===== src/rtl/pipe_pkg.sv =====
// pipe_pkg
//   Shared definitions for the IF->ID pipeline register slice: default payload
//   widths, the payload struct and the occupancy/state encoding.
//   The state encoding doubles as the occupancy count (EMPTY=0, ONE=1, TWO=2).
package pipe_pkg;

   localparam int unsigned DATA_W_DEF = 32;
   localparam int unsigned PC_W_DEF   = 32;

   typedef struct packed {
      logic [DATA_W_DEF-1:0] inst;
      logic [PC_W_DEF-1:0]   pc;
      logic                  stop;
   } pipe_payload_t;

   typedef enum logic [1:0] {
      EMPTY = 2'd0,
      ONE   = 2'd1,
      TWO   = 2'd2
   } pipe_state_e;

endpackage


===== src/rtl/pipe_payload_reg.sv =====
// pipe_payload_reg
//   Enable-loaded payload register with asynchronous active-low reset to zero.
//   Ports:
//     clk    - rising-edge clock
//     rstn   - asynchronous active-low reset (clears the held value)
//     load_i - capture d_i on the next rising edge
//     d_i    - value to capture
//     q_o    - held value
module pipe_payload_reg
   import pipe_pkg::*;
#(
   parameter int unsigned W = DATA_W_DEF + PC_W_DEF + 1
) (
   input  logic         clk,
   input  logic         rstn,
   input  logic         load_i,
   input  logic [W-1:0] d_i,
   output logic [W-1:0] q_o
);

   logic [W-1:0] data_d, data_q;

   always_comb begin
      data_d = load_i ? d_i : data_q;
   end

   always_ff @(posedge clk or negedge rstn) begin
      if (!rstn) begin
         data_q <= '0;
      end else begin
         data_q <= data_d;
      end
   end

   assign q_o = data_q;

endmodule


===== src/rtl/pipe_skid_reg.sv =====
// pipe_skid_reg
//   Valid/ready pipeline register between IF and ID.
//   Build option: define PIPE_SKID_EN for the two-entry skid version, in which
//   in_ready is a flop (no combinational path from out_ready). Without it the
//   block is a single register with in_ready = !out_valid || out_ready.
//   Ports:
//     clk, rstn                  - clock, asynchronous active-low reset
//     flush_in                   - synchronous flush, drops all held entries
//     in_valid/in_ready          - upstream handshake
//     in_inst/in_pc/in_stop      - upstream payload
//     out_valid/out_ready        - downstream handshake
//     out_inst/out_pc/out_stop   - payload, always sourced from the main entry
//     occupancy                  - number of held entries
module pipe_skid_reg
   import pipe_pkg::*;
#(
   parameter int unsigned DATA_W = DATA_W_DEF,
   parameter int unsigned PC_W   = PC_W_DEF
) (
   input  logic              clk,
   input  logic              rstn,
   input  logic              flush_in,
   input  logic              in_valid,
   output logic              in_ready,
   input  logic [DATA_W-1:0] in_inst,
   input  logic [PC_W-1:0]   in_pc,
   input  logic              in_stop,
   output logic              out_valid,
   input  logic              out_ready,
   output logic [DATA_W-1:0] out_inst,
   output logic [PC_W-1:0]   out_pc,
   output logic              out_stop,
   output logic [1:0]        occupancy
);

   localparam int unsigned PAY_W = DATA_W + PC_W + 1;

   localparam logic [1:0] ST_EMPTY = EMPTY;
   localparam logic [1:0] ST_ONE   = ONE;
   localparam logic [1:0] ST_TWO   = TWO;

   logic [1:0]       state_d, state_q;
   logic             accept, drain;
   logic             main_load;
   logic [PAY_W-1:0] in_pay, main_d, main_q;

   assign in_pay    = {in_inst, in_pc, in_stop};
   assign out_valid = (state_q != ST_EMPTY);
   assign accept    = in_valid && in_ready;
   assign drain     = out_valid && out_ready;
   assign occupancy = state_q;
   assign {out_inst, out_pc, out_stop} = main_q;

`ifdef PIPE_SKID_EN

   logic             skid_load;
   logic [PAY_W-1:0] skid_q;
   logic             in_ready_d, in_ready_q;

   // Flush only changes the state; payload registers keep their old contents.
   always_comb begin
      state_d   = state_q;
      main_load = 1'b0;
      main_d    = in_pay;
      skid_load = 1'b0;
      if (flush_in) begin
         state_d = ST_EMPTY;
      end else begin
         case (state_q)
            ST_EMPTY: begin
               if (accept) begin
                  main_load = 1'b1;
                  state_d   = ST_ONE;
               end
            end
            ST_ONE: begin
               if (accept && drain) begin
                  main_load = 1'b1;
               end else if (accept) begin
                  skid_load = 1'b1;
                  state_d   = ST_TWO;
               end else if (drain) begin
                  state_d = ST_EMPTY;
               end
            end
            ST_TWO: begin
               // in_ready is low here, so only a drain can happen.
               if (drain) begin
                  main_load = 1'b1;
                  main_d    = skid_q;
                  state_d   = ST_ONE;
               end
            end
            default: state_d = ST_EMPTY;
         endcase
      end
      // Registered ready tracks the next state so it is valid the cycle it matters.
      in_ready_d = (state_d != ST_TWO);
   end

   always_ff @(posedge clk or negedge rstn) begin
      if (!rstn) begin
         in_ready_q <= 1'b1;
      end else begin
         in_ready_q <= in_ready_d;
      end
   end

   assign in_ready = in_ready_q;

   pipe_payload_reg #(
      .W (PAY_W)
   ) u_skid_reg (
      .clk    (clk),
      .rstn   (rstn),
      .load_i (skid_load),
      .d_i    (in_pay),
      .q_o    (skid_q)
   );

`else

   assign in_ready = !out_valid || out_ready;

   always_comb begin
      state_d   = state_q;
      main_load = 1'b0;
      main_d    = in_pay;
      if (flush_in) begin
         state_d = ST_EMPTY;
      end else begin
         case (state_q)
            ST_EMPTY: begin
               if (accept) begin
                  main_load = 1'b1;
                  state_d   = ST_ONE;
               end
            end
            ST_ONE: begin
               // An accept while full implies out_ready, i.e. a simultaneous drain.
               if (accept) begin
                  main_load = 1'b1;
               end else if (drain) begin
                  state_d = ST_EMPTY;
               end
            end
            default: state_d = ST_EMPTY;
         endcase
      end
   end

`endif

   always_ff @(posedge clk or negedge rstn) begin
      if (!rstn) begin
         state_q <= ST_EMPTY;
      end else begin
         state_q <= state_d;
      end
   end

   pipe_payload_reg #(
      .W (PAY_W)
   ) u_main_reg (
      .clk    (clk),
      .rstn   (rstn),
      .load_i (main_load),
      .d_i    (main_d),
      .q_o    (main_q)
   );

endmodule


===== config.mk =====
export PLATFORM = asap7
export DESIGN_NAME = pipe_skid_reg
export DESIGN_NICKNAME = d
export VERILOG_FILES = /design/src/rtl/pipe_pkg.sv /design/src/rtl/pipe_payload_reg.sv /design/src/rtl/pipe_skid_reg.sv
export SDC_FILE = /design/constraint.sdc
export NUM_CORES = 1
export LEC_CHECK = 0
export BUFFER_PORTS_ARGS = -buffer_cell BUFx2_ASAP7_75t_R
export CAP_MARGIN = 20
export CORE_ASPECT_RATIO = 0.5
export CORE_UTILIZATION = 29
export CORNER = BC
export CTS_BUF_LIST = BUFx8_ASAP7_75t_R
export DETAILED_ROUTE_END_ITERATION = 10
export MAX_ROUTING_LAYER = M5
export PLACE_DENSITY = 0.58
export SLEW_MARGIN = 20
export SYNTH_ARGS = -nofsm -noshare
export SYNTH_HDL_FRONTEND = slang
export SYNTH_SLANG_ARGS = --single-unit

===== constraint.sdc =====
# times in ps, capacitances in fF
create_clock -name clk -period 140 [get_ports clk]
set_clock_uncertainty 5 [all_clocks]
set_input_delay 42 -clock clk [delete_from_list [all_inputs] [get_ports clk]]
set_output_delay 42 -clock clk [all_outputs]
set_load 1 [all_outputs]

; After elaboration in Yosys (flattened, before gate mapping)
; Index checks and enable logic that the tools add are counted.
[word_totals]
reg_bits = 67
input_bits = 70
output_inout_bits = 69
wordCells = 22
[op_classes]
n_eq_ne = 4
muxes = 8
n_reduce_logical = 8
[ops]
columns = cell, count
row1 = "inequality test 3 bit, second input constant", 3
row2 = two-way mux 2 bit, 4
row3 = case mux 2 bit (2 select lines), 1
row4 = two-way mux 1 bit, 3
row5 = AND reduction 3 bit, 1
row6 = "== test 2 x 1 -> 1 bit, second input constant", 1
row7 = logical AND 1 bit, 2
row8 = logical NOT 2 bit, 1
row9 = nonzero test 2 bit, 1
row10 = OR reduction 2 bit, 1
row11 = logical NOT 1 bit, 1
row12 = logical OR 1 bit, 1

; Longest topological paths before layout
; Gate-level depths: netlist of run 1.
[logic_depth]
word_depth = 7
mapped_depth = 5
depth_no_buf = 3

; Modules after synthesis
; From an unflattened synthesis of run 1, not the netlist that was laid out.
[hier_totals]
hier_cells = 287
area_unflattened_um2 = 42.180
[by_module_without_submodules]
columns = mod, n_inst, cells_per_inst, area_per_inst_um2, seq_area_each_um2
row1 = pipe_payload_reg, 1, 275, 40.984, 24.640
row2 = pipe_skid_reg, 1, 12, 1.196, 0.379

; Worst setup path before layout of run 1
; No wires, ideal clock.
[synth_timing]
path_kind = register -> register
startpoint = register state_q[0], in the netlist occupancy[0]
endpoint = register u_main_reg.data_q[0], in the netlist u_main_reg.q_o[0]
setup_time_ps = 14.6
arrival_time_ps = 128.4
t_required_ps = 120.4
path_slack_ps = -8.1
path_stages_with_launch = 6
n_path_buf = 2
synth_period_minus_slack_ps = 148.1
path_cell_list = DFFASRHQNx1 -> OR2x6 -> NAND3x2 -> BUFx12f -> BUFx12f -> AO21x2
[synth_via]
elab_chain_cells = 7
elab_cells_between_ends = 10
cone_classes = eq/ne: 1 / mux: 3 / reduce/logical: 6
[synth_lines]
columns = item, line
row1 = from (decl), pipe_skid_reg.sv:42  ; logic [1:0] state_d, state_q;
row2 = from (signal assigned), pipe_skid_reg.sv:158  ; state_q <= state_d;
row3 = nonzero test 2 bit, pipe_skid_reg.sv:48  ; assign out_valid = (state_q != ST_EMPTY);
row4 = logical NOT 1 bit, pipe_skid_reg.sv:123  ; assign in_ready = !out_valid || out_ready;
row5 = logical OR 1 bit, pipe_skid_reg.sv:123
row6 = logical AND 1 bit, pipe_skid_reg.sv:49  ; assign accept = in_valid && in_ready;
row7 = two-way mux 1 bit, "pipe_skid_reg.sv:134, pipe_skid_reg.sv:141"
row8 = two-way mux 1 bit (*), --
row9 = two-way mux 1 bit (*), pipe_skid_reg.sv:129  ; if (flush_in) begin
row10 = to (signal assigned), pipe_payload_reg.sv:31  ; data_q <= data_d;
row11 = to (decl), pipe_payload_reg.sv:21  ; logic [W-1:0] data_d, data_q;
; Mark *: on every way between the ends. The rest lies on a longest branch, timed or not.
; A chain may end at the register's enable or synchronous reset.

; Worst setup path after layout of run 1
[layout_timing]
startpoint = register state_q[0], in the netlist occupancy[0]
endpoint = output in_ready
[layout_via]
elab_chain_cells = 3
[layout_lines]
columns = item, line
row1 = nonzero test 2 bit, pipe_skid_reg.sv:48
row2 = logical NOT 1 bit, pipe_skid_reg.sv:123
row3 = logical OR 1 bit, pipe_skid_reg.sv:123
row4 = to (decl), pipe_skid_reg.sv:24  ; output logic in_ready,
; No other way between the ends.

==> reports/qor.csv, run 1 <==
stage;metric;value;unit
floorplanning;io_pins;139;
placement;placedInstanceArea;58.6;µm²
final_layout;fin_area;67.0;µm²
logic_synthesis;yosys_warnings;1;
global_route;track_usage;0.0852;
global_route;grt_pass1_wl;1810;µm
sta;hold_viol_final;0;
final_layout;fin_nets;617;
final_layout;areaGrowthSynthToFinish;47.0;%
setup_path;required;93;ps
detailed_routing;post_drt_via_cell_ratio;6.20;
detailed_routing;drcViolationCount;0;
detailed_routing;drt-initial-drc-count;56;
cts;holdBufCountCts;0;
power_and_ir_drop;ir_drop;7410;µV
detailed_routing;first_pass_iters;4;
final_layout;utilization;0.439;
detailed_routing;ant_nets;0;
cts;path_clk_slew;12;ps
floorplanning;die_w;19.7;µm
logic_synthesis;yosys-top-cells-area;DFFASRHQNx1 (55%), AND4x1 (15%), AO21x2 (11%), INVx1 (6.4%), BUFx12f (4.0%);
logic_synthesis;synth_top_area_frac;0.549;
sta;fin_crit_sh;1.21;
cts;cts_buffers;9;
outcome;status;finished, violations left;
cts;htree_levels;3;
placement;dpl.hpwl;809;µm
power_and_ir_drop;p_leak;0.0343;µW
sta;worst_slack;-30.0;ps
logic_synthesis;synth_common_cells;INVx1 (67), DFFASRHQNx1 (66), AND4x1 (65), AO21x2 (50), BUFx2 (18);
detailed_routing;avgRoutedWirePerCell;1.93;µm
logic_synthesis;yosysUniqueCellTypes;15;
power_and_ir_drop;p_per_area;31200;nW/µm²
cts;clock_sinks;66;
sta;max_freq;5.88;GHz
global_route;grt_max_degree;51;
cts;cts_buffer_depth;2;
global_route;grt_pass1_vias;3664;
logic_synthesis;syn_area_per_cell;0.152;µm²
logic_synthesis;yosys_register_bits;66;
cts;clk_latency;40;ps
floorplanning;fp.dieArea;214;µm²
logic_synthesis;syn_inst;299;
sta;setup_tns;-2349;ps
logic_synthesis;ys_seq_area_frac;0.549;
placement;io_buffers;137;
logic_synthesis;synth_area;45.5;µm²
final_layout;fillCellCount;830;
worst_hold_path;hp-class;in -> async;
sta;maxSlewViolCount;0;
setup_path;crit_path_start_kind;flop;
floorplanning;core;153;µm²
final_layout;final_cell_count_no_fill;615;
floorplanning;dieHeight;10.9;µm
global_route;grt-ovfl-total;0;
sta;relSlewSlack;0.709;
logic_synthesis;synthArstFlopShare;1.00;
setup_path;cp.arrival;123;ps
detailed_routing;vias;3812;
setup_path;crit_fanout;3;
logic_synthesis;yosys.area.top_type;DFFASRHQNx1;
logic_synthesis;synth_most_common_cell;INVx1;
sta;final-setup-viol-count;134;
detailed_routing;finalWirelength;1190;µm
cts;root_buffer;BUFx8;
placement;gp_congestion;0.563;
final_layout;final_layout_size_suffix_gt1_frac;0.492;
sta;rsz0062_at_grt;true;
sta;period_minus_slack;170;ps
sta;worst_slew_pin_slew;93.2;ps
final_layout;diodes;0;
floorplanning;initial_utilization;0.299;
job;drv_cap;0;
cts;cts_tree;built;
logic_synthesis;synthFlopType;DFFASRHQNx1;
setup_path;endpoint_kind;primary output;
placement;dp.cells;554;
setup_path;worstSetupPathType;reg -> out;
outcome;violations;negative setup slack;
floorplanning;rows;32;
layer usage:
metal	routed length (µm)	vias to the layer above	part of all wire	GRT usage
M4	84	125	0.071	0.0256
M6	0	0	0	-
M2	443	2026	0.37	0.134
M7	0	-	0	-
M1	-	1425	-	-
M3	539	236	0.45	0.123
M5	119	0	0.10	0.0415
layout by cell type (no fill, tap or decap), drive strengths merged:
cell       Yosys  layout
AND4          65      65
AO21          65      65
AOI21          1       1
BUF           30     214
DFFASRHQN     66      66
INV           68      70
NAND3          1       2
OR2            1       1
TIEHI          1      66
TIELO          1       1
registers in the layout, summed over array words and instances (netlist names):
register,cells
u_main_reg.q_o,65
occupancy,1
logic make-up after synthesis:
family	count (synthesis)	synth area share
flip-flops	66	0.549
AND/OR/NAND/NOR	67	0.156
AO/OA/AOI/OAI	66	0.143
other	2	0.00192
buffers and inverters	98	0.149
critical path: stages, from the launching register on:
cell	delay (ps)
DFFASRHQNx1	45
OR2x6	24
BUFx3	14
worst paths after layout:
check                                                from  cells past startpoint  slack [ps]                             end
max in group asynchronous                            rstn                      2          90  u_main_reg.q_o[14]$_DFFE_PN0P_
max reg2reg                      occupancy[0]$_DFFE_PN0P_                      5         -30   u_main_reg.q_o[4]$_DFFE_PN0P_
min                                                  rstn                      2           8  u_main_reg.q_o[31]$_DFFE_PN0P_
max                              occupancy[0]$_DFFE_PN0P_                      2         -30                        in_ready
min reg2reg                u_main_reg.q_o[41]$_DFFE_PN0P_                      2          43  u_main_reg.q_o[41]$_DFFE_PN0P_
min in group clk                                 flush_in                      3          14        occupancy[0]$_DFFE_PN0P_
report_power, final:
group | leakage (µW) | internal (µW) | switching [µW] | total [µW]
Sequential | 0.00753 | 705 | 31.4 | 737
Clock | 0.00204 | 421 | 263 | 684
Combinational | 0.0247 | 394 | 272 | 666
cell type report:
type,count,area (µm²),share of cell area
sequential,66,25.0,0.374
timing repair buffer,201,17.8,0.266
clock inverter,2,0.117,0.00174
inverter,68,3.00,0.0449
clock buffer,13,2.27,0.0340
tie,67,2.93,0.0438
tap,64,1.87,0.0279
multi-input combinational,134,13.9,0.208
metrics by stage:
stage	hold WS (ps)	total power (µW)	setup WS [ps]
floorplan	20.1	1070	-5.93
CTS	10.6	2050	-30.6
finish	7.93	2090	-30.0
detailed placement	42.7	1270	-20.1
global placement	42.7	1260	-19.1
global route	10.3	2160	-34.1
timing repair:
| action | CTS | global route |
|---|---|---|
| pin swaps | 1 | 30 |
| setup buffers | 24 | 15 |
| setup endpoints to repair | 133 | 134 |
| endpoints found under the hold margin | 0 | 0 |
| cloned | 0 | 8 |
| resized for setup | 74 | 22 |
(Power assumes the default switching activity.)
==> inputs of run 2 (changes only) <==
clock period = 141 ps   (was 140 ps; I/O delays follow)
==> reports/qor.csv, run 2 (synthesis gave the netlist of run 1 again) <==
stage;metric;value;unit;change
outcome;status;finished, violations left;;
floorplanning;rows;32;;unchanged
detailed_routing;first_pass_iters;3;;-1
setup_path;crit_path_start_kind;flop;;
placement;dpl.hpwl;820;µm;+1.3%
cts;cts_buffer_depth;2;;unchanged
final_layout;fillCellCount;850;;+2.4%
placement;io_buffers;137;;unchanged
setup_path;r2r_slack;-27;ps;+3 ps
detailed_routing;drcViolationCount;0;;unchanged
cts;cts_buffers;9;;unchanged
sta;max_freq;5.93;GHz;
final_layout;seq_area;25.0;µm²;unchanged
detailed_routing;post_drt_via_cell_ratio;6.25;;+0.84%
power_and_ir_drop;ir_drop;6470;µV;-13%
cts;holdBufCountCts;0;;unchanged
floorplanning;die_w;19.7;µm;unchanged
worst_hold_path;hp-class;in -> async;;
setup_path;critPathMaxStageDelay;45;ps;about the same
setup_path;crit_fanout;2;;-1
cts;clock_sinks;66;;unchanged
final_layout;fin_nets;618;;+0.16%
final_layout;final_common_cell;BUFx3;;
final_layout;multiInputGateArea;13.9;µm²;unchanged
sta;worst_slew_pin_slew;99.1;ps;+5.86 ps
final_layout;largest_register_ffs;65;;unchanged
sta;maxSlewViolCount;0;;unchanged
detailed_routing;vias;3844;;+0.84%
setup_path;cp.arrival;121;ps;-2 ps
sta;final-setup-viol-count;133;;-0.75%
setup_path;cp_top_family;flip-flops;;
final_layout;diodes;0;;unchanged
final_layout;final_layout_size_suffix_gt1_frac;0.485;;-0.00726
floorplanning;io_pins;139;;unchanged
detailed_routing;ant_nets;0;;unchanged
global_route;grt_max_degree;51;;unchanged
final_layout;final_cell_mix;BUFx3 (113), INVx1 (70), BUFx2 (69), DFFASRHQNx1 (66), TIEHIx1 (66);;
final_layout;fin_area;66.6;µm²;-0.52%
floorplanning;dieHeight;10.9;µm;unchanged
setup_path;worstSetupPathType;reg -> out;;
cts;path_clk_slew;11;ps;about the same
cts;root_buffer;BUFx8;;
floorplanning;core;153;µm²;unchanged
setup_path;r2r-end;u_main_reg.q_o[52]$_DFFE_PN0P_;;
floorplanning;initial_utilization;0.299;;unchanged
placement;placedInstanceArea;58.5;µm²;-0.15%
placement;gp_congestion;0.570;;+1.2%
sta;fin_crit_sh;1.20;;
global_route;grt_pass1_vias;3734;;+1.9%
detailed_routing;drt-initial-drc-count;77;;+38%
power_and_ir_drop;p_per_area;29600;nW/µm²;-5.0%
sta;setup_tns;-2255;ps;+94.1 ps
sta;hold_viol_final;0;;unchanged
placement;post-place-ws;-19.2;ps;+0.879 ps
floorplanning;fp.dieArea;214;µm²;unchanged
cts;clk_latency;39;ps;about the same
setup_path;critical_path.cell_chain;OR2x6 -> BUFx6f;;
job;drv_cap;0;;unchanged
power_and_ir_drop;p_leak;0.0339;µW;-1.0%
sta;relSlewSlack;0.690;;-0.0183
setup_path;reg2reg_from;occupancy[0]$_DFFE_PN0P_;;
global_route;grt_pass1_wl;1830;µm;+1.3%
outcome;violations;negative setup slack;;
detailed_routing;finalWirelength;1220;µm;+2.4%
global_route;track_usage;0.0865;;+0.00127
sta;whs;9.63;ps;+1.70 ps
global_route;grt-ovfl-total;0;;unchanged
setup_path;endpoint_kind;primary output;;
sta;worst_slack;-27.6;ps;+2.49 ps
setup_path;cp_slowest_cell;DFFASRHQNx1;;
final_layout;utilization;0.437;;-0.00229
sta;rsz0062_at_grt;true;;
setup_path;worst-path-buf-inv;1;;unchanged
detailed_routing;avgRoutedWirePerCell;1.98;µm;+2.4%
setup_path;ff2ff_path_depth;5;;unchanged
setup_path;required;94;ps;about the same
sta;period_minus_slack;169;ps;
cts;htree_levels;3;;unchanged
cts;cts_tree;built;;
final_layout;areaGrowthSynthToFinish;46.3;%;
-- run 2: cell count changes in the layout (fill, tap and decap cells not counted), sizes merged --
cell,delta
BUF,-2
INV,+2
-- run 2: worst max-delay path by stage --
| stage | startpoint | to | slack (ps) | cells past startpoint |
|---|---|---|---|---|
| after floorplan | occupancy[0]$_DFFE_PN0P_ | u_main_reg.q_o[33]$_DFFE_PN0P_ | -5 | 5 |
| after global placement | out_ready | u_main_reg.q_o[14]$_DFFE_PN0P_ | -18 | 5 |
| after detailed placement | out_ready | u_main_reg.q_o[14]$_DFFE_PN0P_ | -19 | 5 |
| after CTS | occupancy[0]$_DFFE_PN0P_ | in_ready | -29 | 2 |
| after global routing | occupancy[0]$_DFFE_PN0P_ | u_main_reg.q_o[62]$_DFFE_PN0P_ | -32 | 5 |
| final | occupancy[0]$_DFFE_PN0P_ | in_ready | -28 | 2 |
-- run 2: power breakdown --
group	total, µW	switching (µW)	internal (µW)
clock	571	246	326
combinational	668	274	395
sequential	732	31.4	701
total	1970	551	1420
-- run 2: metal layers --
layer | wire length, µm | up-vias | track usage
M3 | 593 | 232 | 0.134
M6 | 0 | 0 | -
M4 | 81 | 116 | 0.0216
M7 | 0 | - | -
M2 | 441 | 2070 | 0.134
M1 | - | 1426 | -
M5 | 99 | 0 | 0.0365
-- run 2: repair_timing --
| action | CTS | global route |
|---|---|---|
| endpoints found under the hold margin | 0 | 0 |
| endpoints found under the setup margin | 133 | 133 |
| setup buffers | 19 | 21 |
| cloned | 0 | 8 |
| pin swaps | 1 | 37 |
| gates resized for setup | 73 | 20 |
-- run 2: stage by stage --
step,instances,total power (µW)
6_report,615,1970
5_1_grt,615,2040
4_1_cts,586,1920
3_5_place_dp,553,1260
3_3_place_gp,553,1260
2_1_floorplan,364,1060
-- run 2: layout make-up --
| cell class | instances | area share |
|---|---|---|
| Tap cell | 64 | 0.0280 |
| Sequential cell | 66 | 0.376 |
| Multi-Input combinational cell | 134 | 0.209 |
| Inverter | 68 | 0.0451 |
| Tie cell | 67 | 0.0440 |
| Clock inverter | 4 | 0.00263 |
| Timing Repair Buffer | 202 | 0.269 |
| Clock buffer | 10 | 0.0263 |
-- run 2: worst reg2reg max path, stage delays in order (launching register included) --
cell	delay, ps
DFFASRHQNx1	45
OR2x6	24
BUFx12f	15
NAND3x2	27
BUFx6f	22
AO21x2	16
==> inputs of run 3 (changes only) <==
GPL_TIMING_DRIVEN = 0   (was not set)
==> reports/qor.csv, run 3 (synthesis gave the netlist of run 1 again) <==
stage;metric;value;unit;change
setup_path;required;94;ps;about the same
floorplanning;rows;32;;unchanged
final_layout;largest_register_ffs;65;;unchanged
detailed_routing;wl_m2;445;µm;+0.91%
cts;clk_latency;40;ps;about the same
cts;path_clk_slew;11;ps;about the same
cts;cts_buffer_depth;2;;unchanged
power_and_ir_drop;p_total;2020;µW;+2.6%
detailed_routing;post_drt_via_cell_ratio;6.13;;-1.9%
setup_path;worstSetupPathType;reg -> out;;
cts;cts_buffers;9;;unchanged
sta;rsz0062_at_grt;true;;
floorplanning;fp.dieArea;214;µm²;unchanged
final_layout;seq_area;25.0;µm²;unchanged
sta;hold_viol_final;0;;unchanged
sta;max_freq;5.22;GHz;-12%
sta;maxSlewViolCount;0;;unchanged
sta;whs;3.48;ps;-6.15 ps
final_layout;areaGrowthSynthToFinish;50.8;%;
outcome;violations;negative setup slack;;
setup_path;cp.arrival;144;ps;+23 ps
floorplanning;io_pins;139;;unchanged
floorplanning;initial_utilization;0.299;;unchanged
sta;final-setup-viol-count;133;;unchanged
final_layout;multiInputGateArea;13.6;µm²;-2.1%
sta;fin_crit_sh;1.36;;+0.164
detailed_routing;drcViolationCount;0;;unchanged
sta;relSlewSlack;0.244;;-0.446
detailed_routing;avgRoutedWirePerCell;1.98;µm;about the same
global_route;grt-ovfl-total;0;;unchanged
sta;setup_tns;-3318;ps;-1062 ps
power_and_ir_drop;p_leak;0.0381;µW;+12%
placement;dpl.hpwl;857;µm;+4.5%
global_route;grt_pass1_wl;1850;µm;+0.98%
cts;root_buffer;BUFx8;;
final_layout;final_layout_size_suffix_gt1_frac;0.495;;+0.0100
cts;htree_levels;3;;unchanged
worst_hold_path;hp-class;in -> reg;;
setup_path;endpoint_kind;primary output;;
cts;holdBufCountCts;0;;unchanged
placement;gp_congestion;0.571;;+0.21%
final_layout;final_common_cell;BUFx3;;
detailed_routing;wl_m3;579;µm;-2.4%
power_and_ir_drop;ir_drop;6770;µV;+4.6%
setup_path;crit_fanout;2;;unchanged
global_route;grt_pass1_vias;3609;;-3.3%
outcome;status;finished, violations left;;
sta;worst_slew_pin_slew;242;ps;+143 ps
floorplanning;die_w;19.7;µm;unchanged
final_layout;fillCellCount;834;;-1.9%
sta;period_minus_slack;192;ps;+23.2 ps
sta;worst_slack;-50.7;ps;-23.2 ps
detailed_routing;ant_nets;0;;unchanged
detailed_routing;routed-wl-m4;96;µm;+19%
placement;post-place-ws;-31.3;ps;-12.1 ps
detailed_routing;drt-initial-drc-count;61;;-21%
floorplanning;dieHeight;10.9;µm;unchanged
final_layout;diodes;0;;unchanged
detailed_routing;vias;3801;;-1.1%
detailed_routing;finalWirelength;1230;µm;+0.90%
floorplanning;core;153;µm²;unchanged
setup_path;crit_path_start_kind;flop;;
detailed_routing;first_pass_iters;5;;+2
final_layout;fin_nets;623;;+0.81%
cts;cts_tree;built;;
global_route;grt_max_degree;67;;+31%
power_and_ir_drop;p_per_area;29400;nW/µm²;-0.52%
placement;io_buffers;137;;unchanged
cts;clock_sinks;66;;unchanged
job;drv_cap;0;;unchanged
global_route;track_usage;0.0888;;+0.00232
final_layout;final_cell_mix;BUFx3 (104), BUFx2 (82), INVx1 (67), DFFASRHQNx1 (66), TIEHIx1 (66);;
[run 3: cell types whose count changed in the layout (fill, tap and decap cells not counted)]
cell and delta:
INVx1 -3, BUFx8 +1, BUFx3 -9, INVx2 +1
NAND3x2 -1, INVx3 +1, BUFx12f +15, BUFx6f -13
BUFx2 +13
[run 3: timing repair]
| action | in CTS | in global routing |
|---|---|---|
| pin swaps | 1 | 5 |
| endpoints found under the setup margin | 133 | 134 |
| resized for setup | 78 | 27 |
| setup buffers | 24 | 13 |
| gates cloned | 1 | 5 |
[run 3: area by class of cell]
type | count | share of cell area
tap | 64 | 0.0272
clock inverter | 3 | 0.00276
timing repair buffer | 179 | 0.229
sequential | 66 | 0.364
multi-input combinational | 133 | 0.198
buffer | 29 | 0.0647
clock buffer | 11 | 0.0280
inverter | 68 | 0.0435
tie | 67 | 0.0427
[run 3: layer usage]
metal,global-route usage,up-vias,part of all wire
M7,-,-,0
M6,-,0,0
M5,0.0404,0,0.086
M4,0.0281,133,0.078
M3,0.133,213,0.47
M2,0.136,2020,0.36
M1,-,1435,-
[run 3: worst paths after layout]
path                                           startpoint                             end  slack, ps  cells after the start
max                              occupancy[0]$_DFFE_PN0P_                        in_ready        -51                      4
min                                              flush_in        occupancy[0]$_DFFE_PN0P_          3                      2
max reg2reg                      occupancy[0]$_DFFE_PN0P_   u_main_reg.q_o[4]$_DFFE_PN0P_        -47                      7
min reg2reg                u_main_reg.q_o[60]$_DFFE_PN0P_  u_main_reg.q_o[60]$_DFFE_PN0P_         42                      2
max in group asynchronous                            rstn  u_main_reg.q_o[11]$_DFFE_PN0P_         42                      1
min in group asynchronous                            rstn  u_main_reg.q_o[40]$_DFFE_PN0P_         34                      1
[run 3: per-stage QoR]
stage / cells / cell area, µm² / util
after global routing: 620 / 68.7 / 0.450
after global placement: 565 / 60.6 / 0.397
final: 620 / 68.7 / 0.450
after detailed placement: 565 / 60.6 / 0.397
after CTS: 604 / 66.1 / 0.433
after floorplan: 364 / 48.7 / -
[run 3: worst max-delay path, cell delays in order (launching register included)]
cell and delay [ps]:
DFFASRHQNx1 45, OR2x6 23, BUFx12f 13, BUFx12f 11, BUFx6f 11
[run 3: where the power goes]
group          total, µW  internal (µW)  switching [µW]  leakage (µW)
Sequential           733            702            31.2       0.00753
Clock                613            359             255       0.00179
Combinational        677            404             272        0.0287
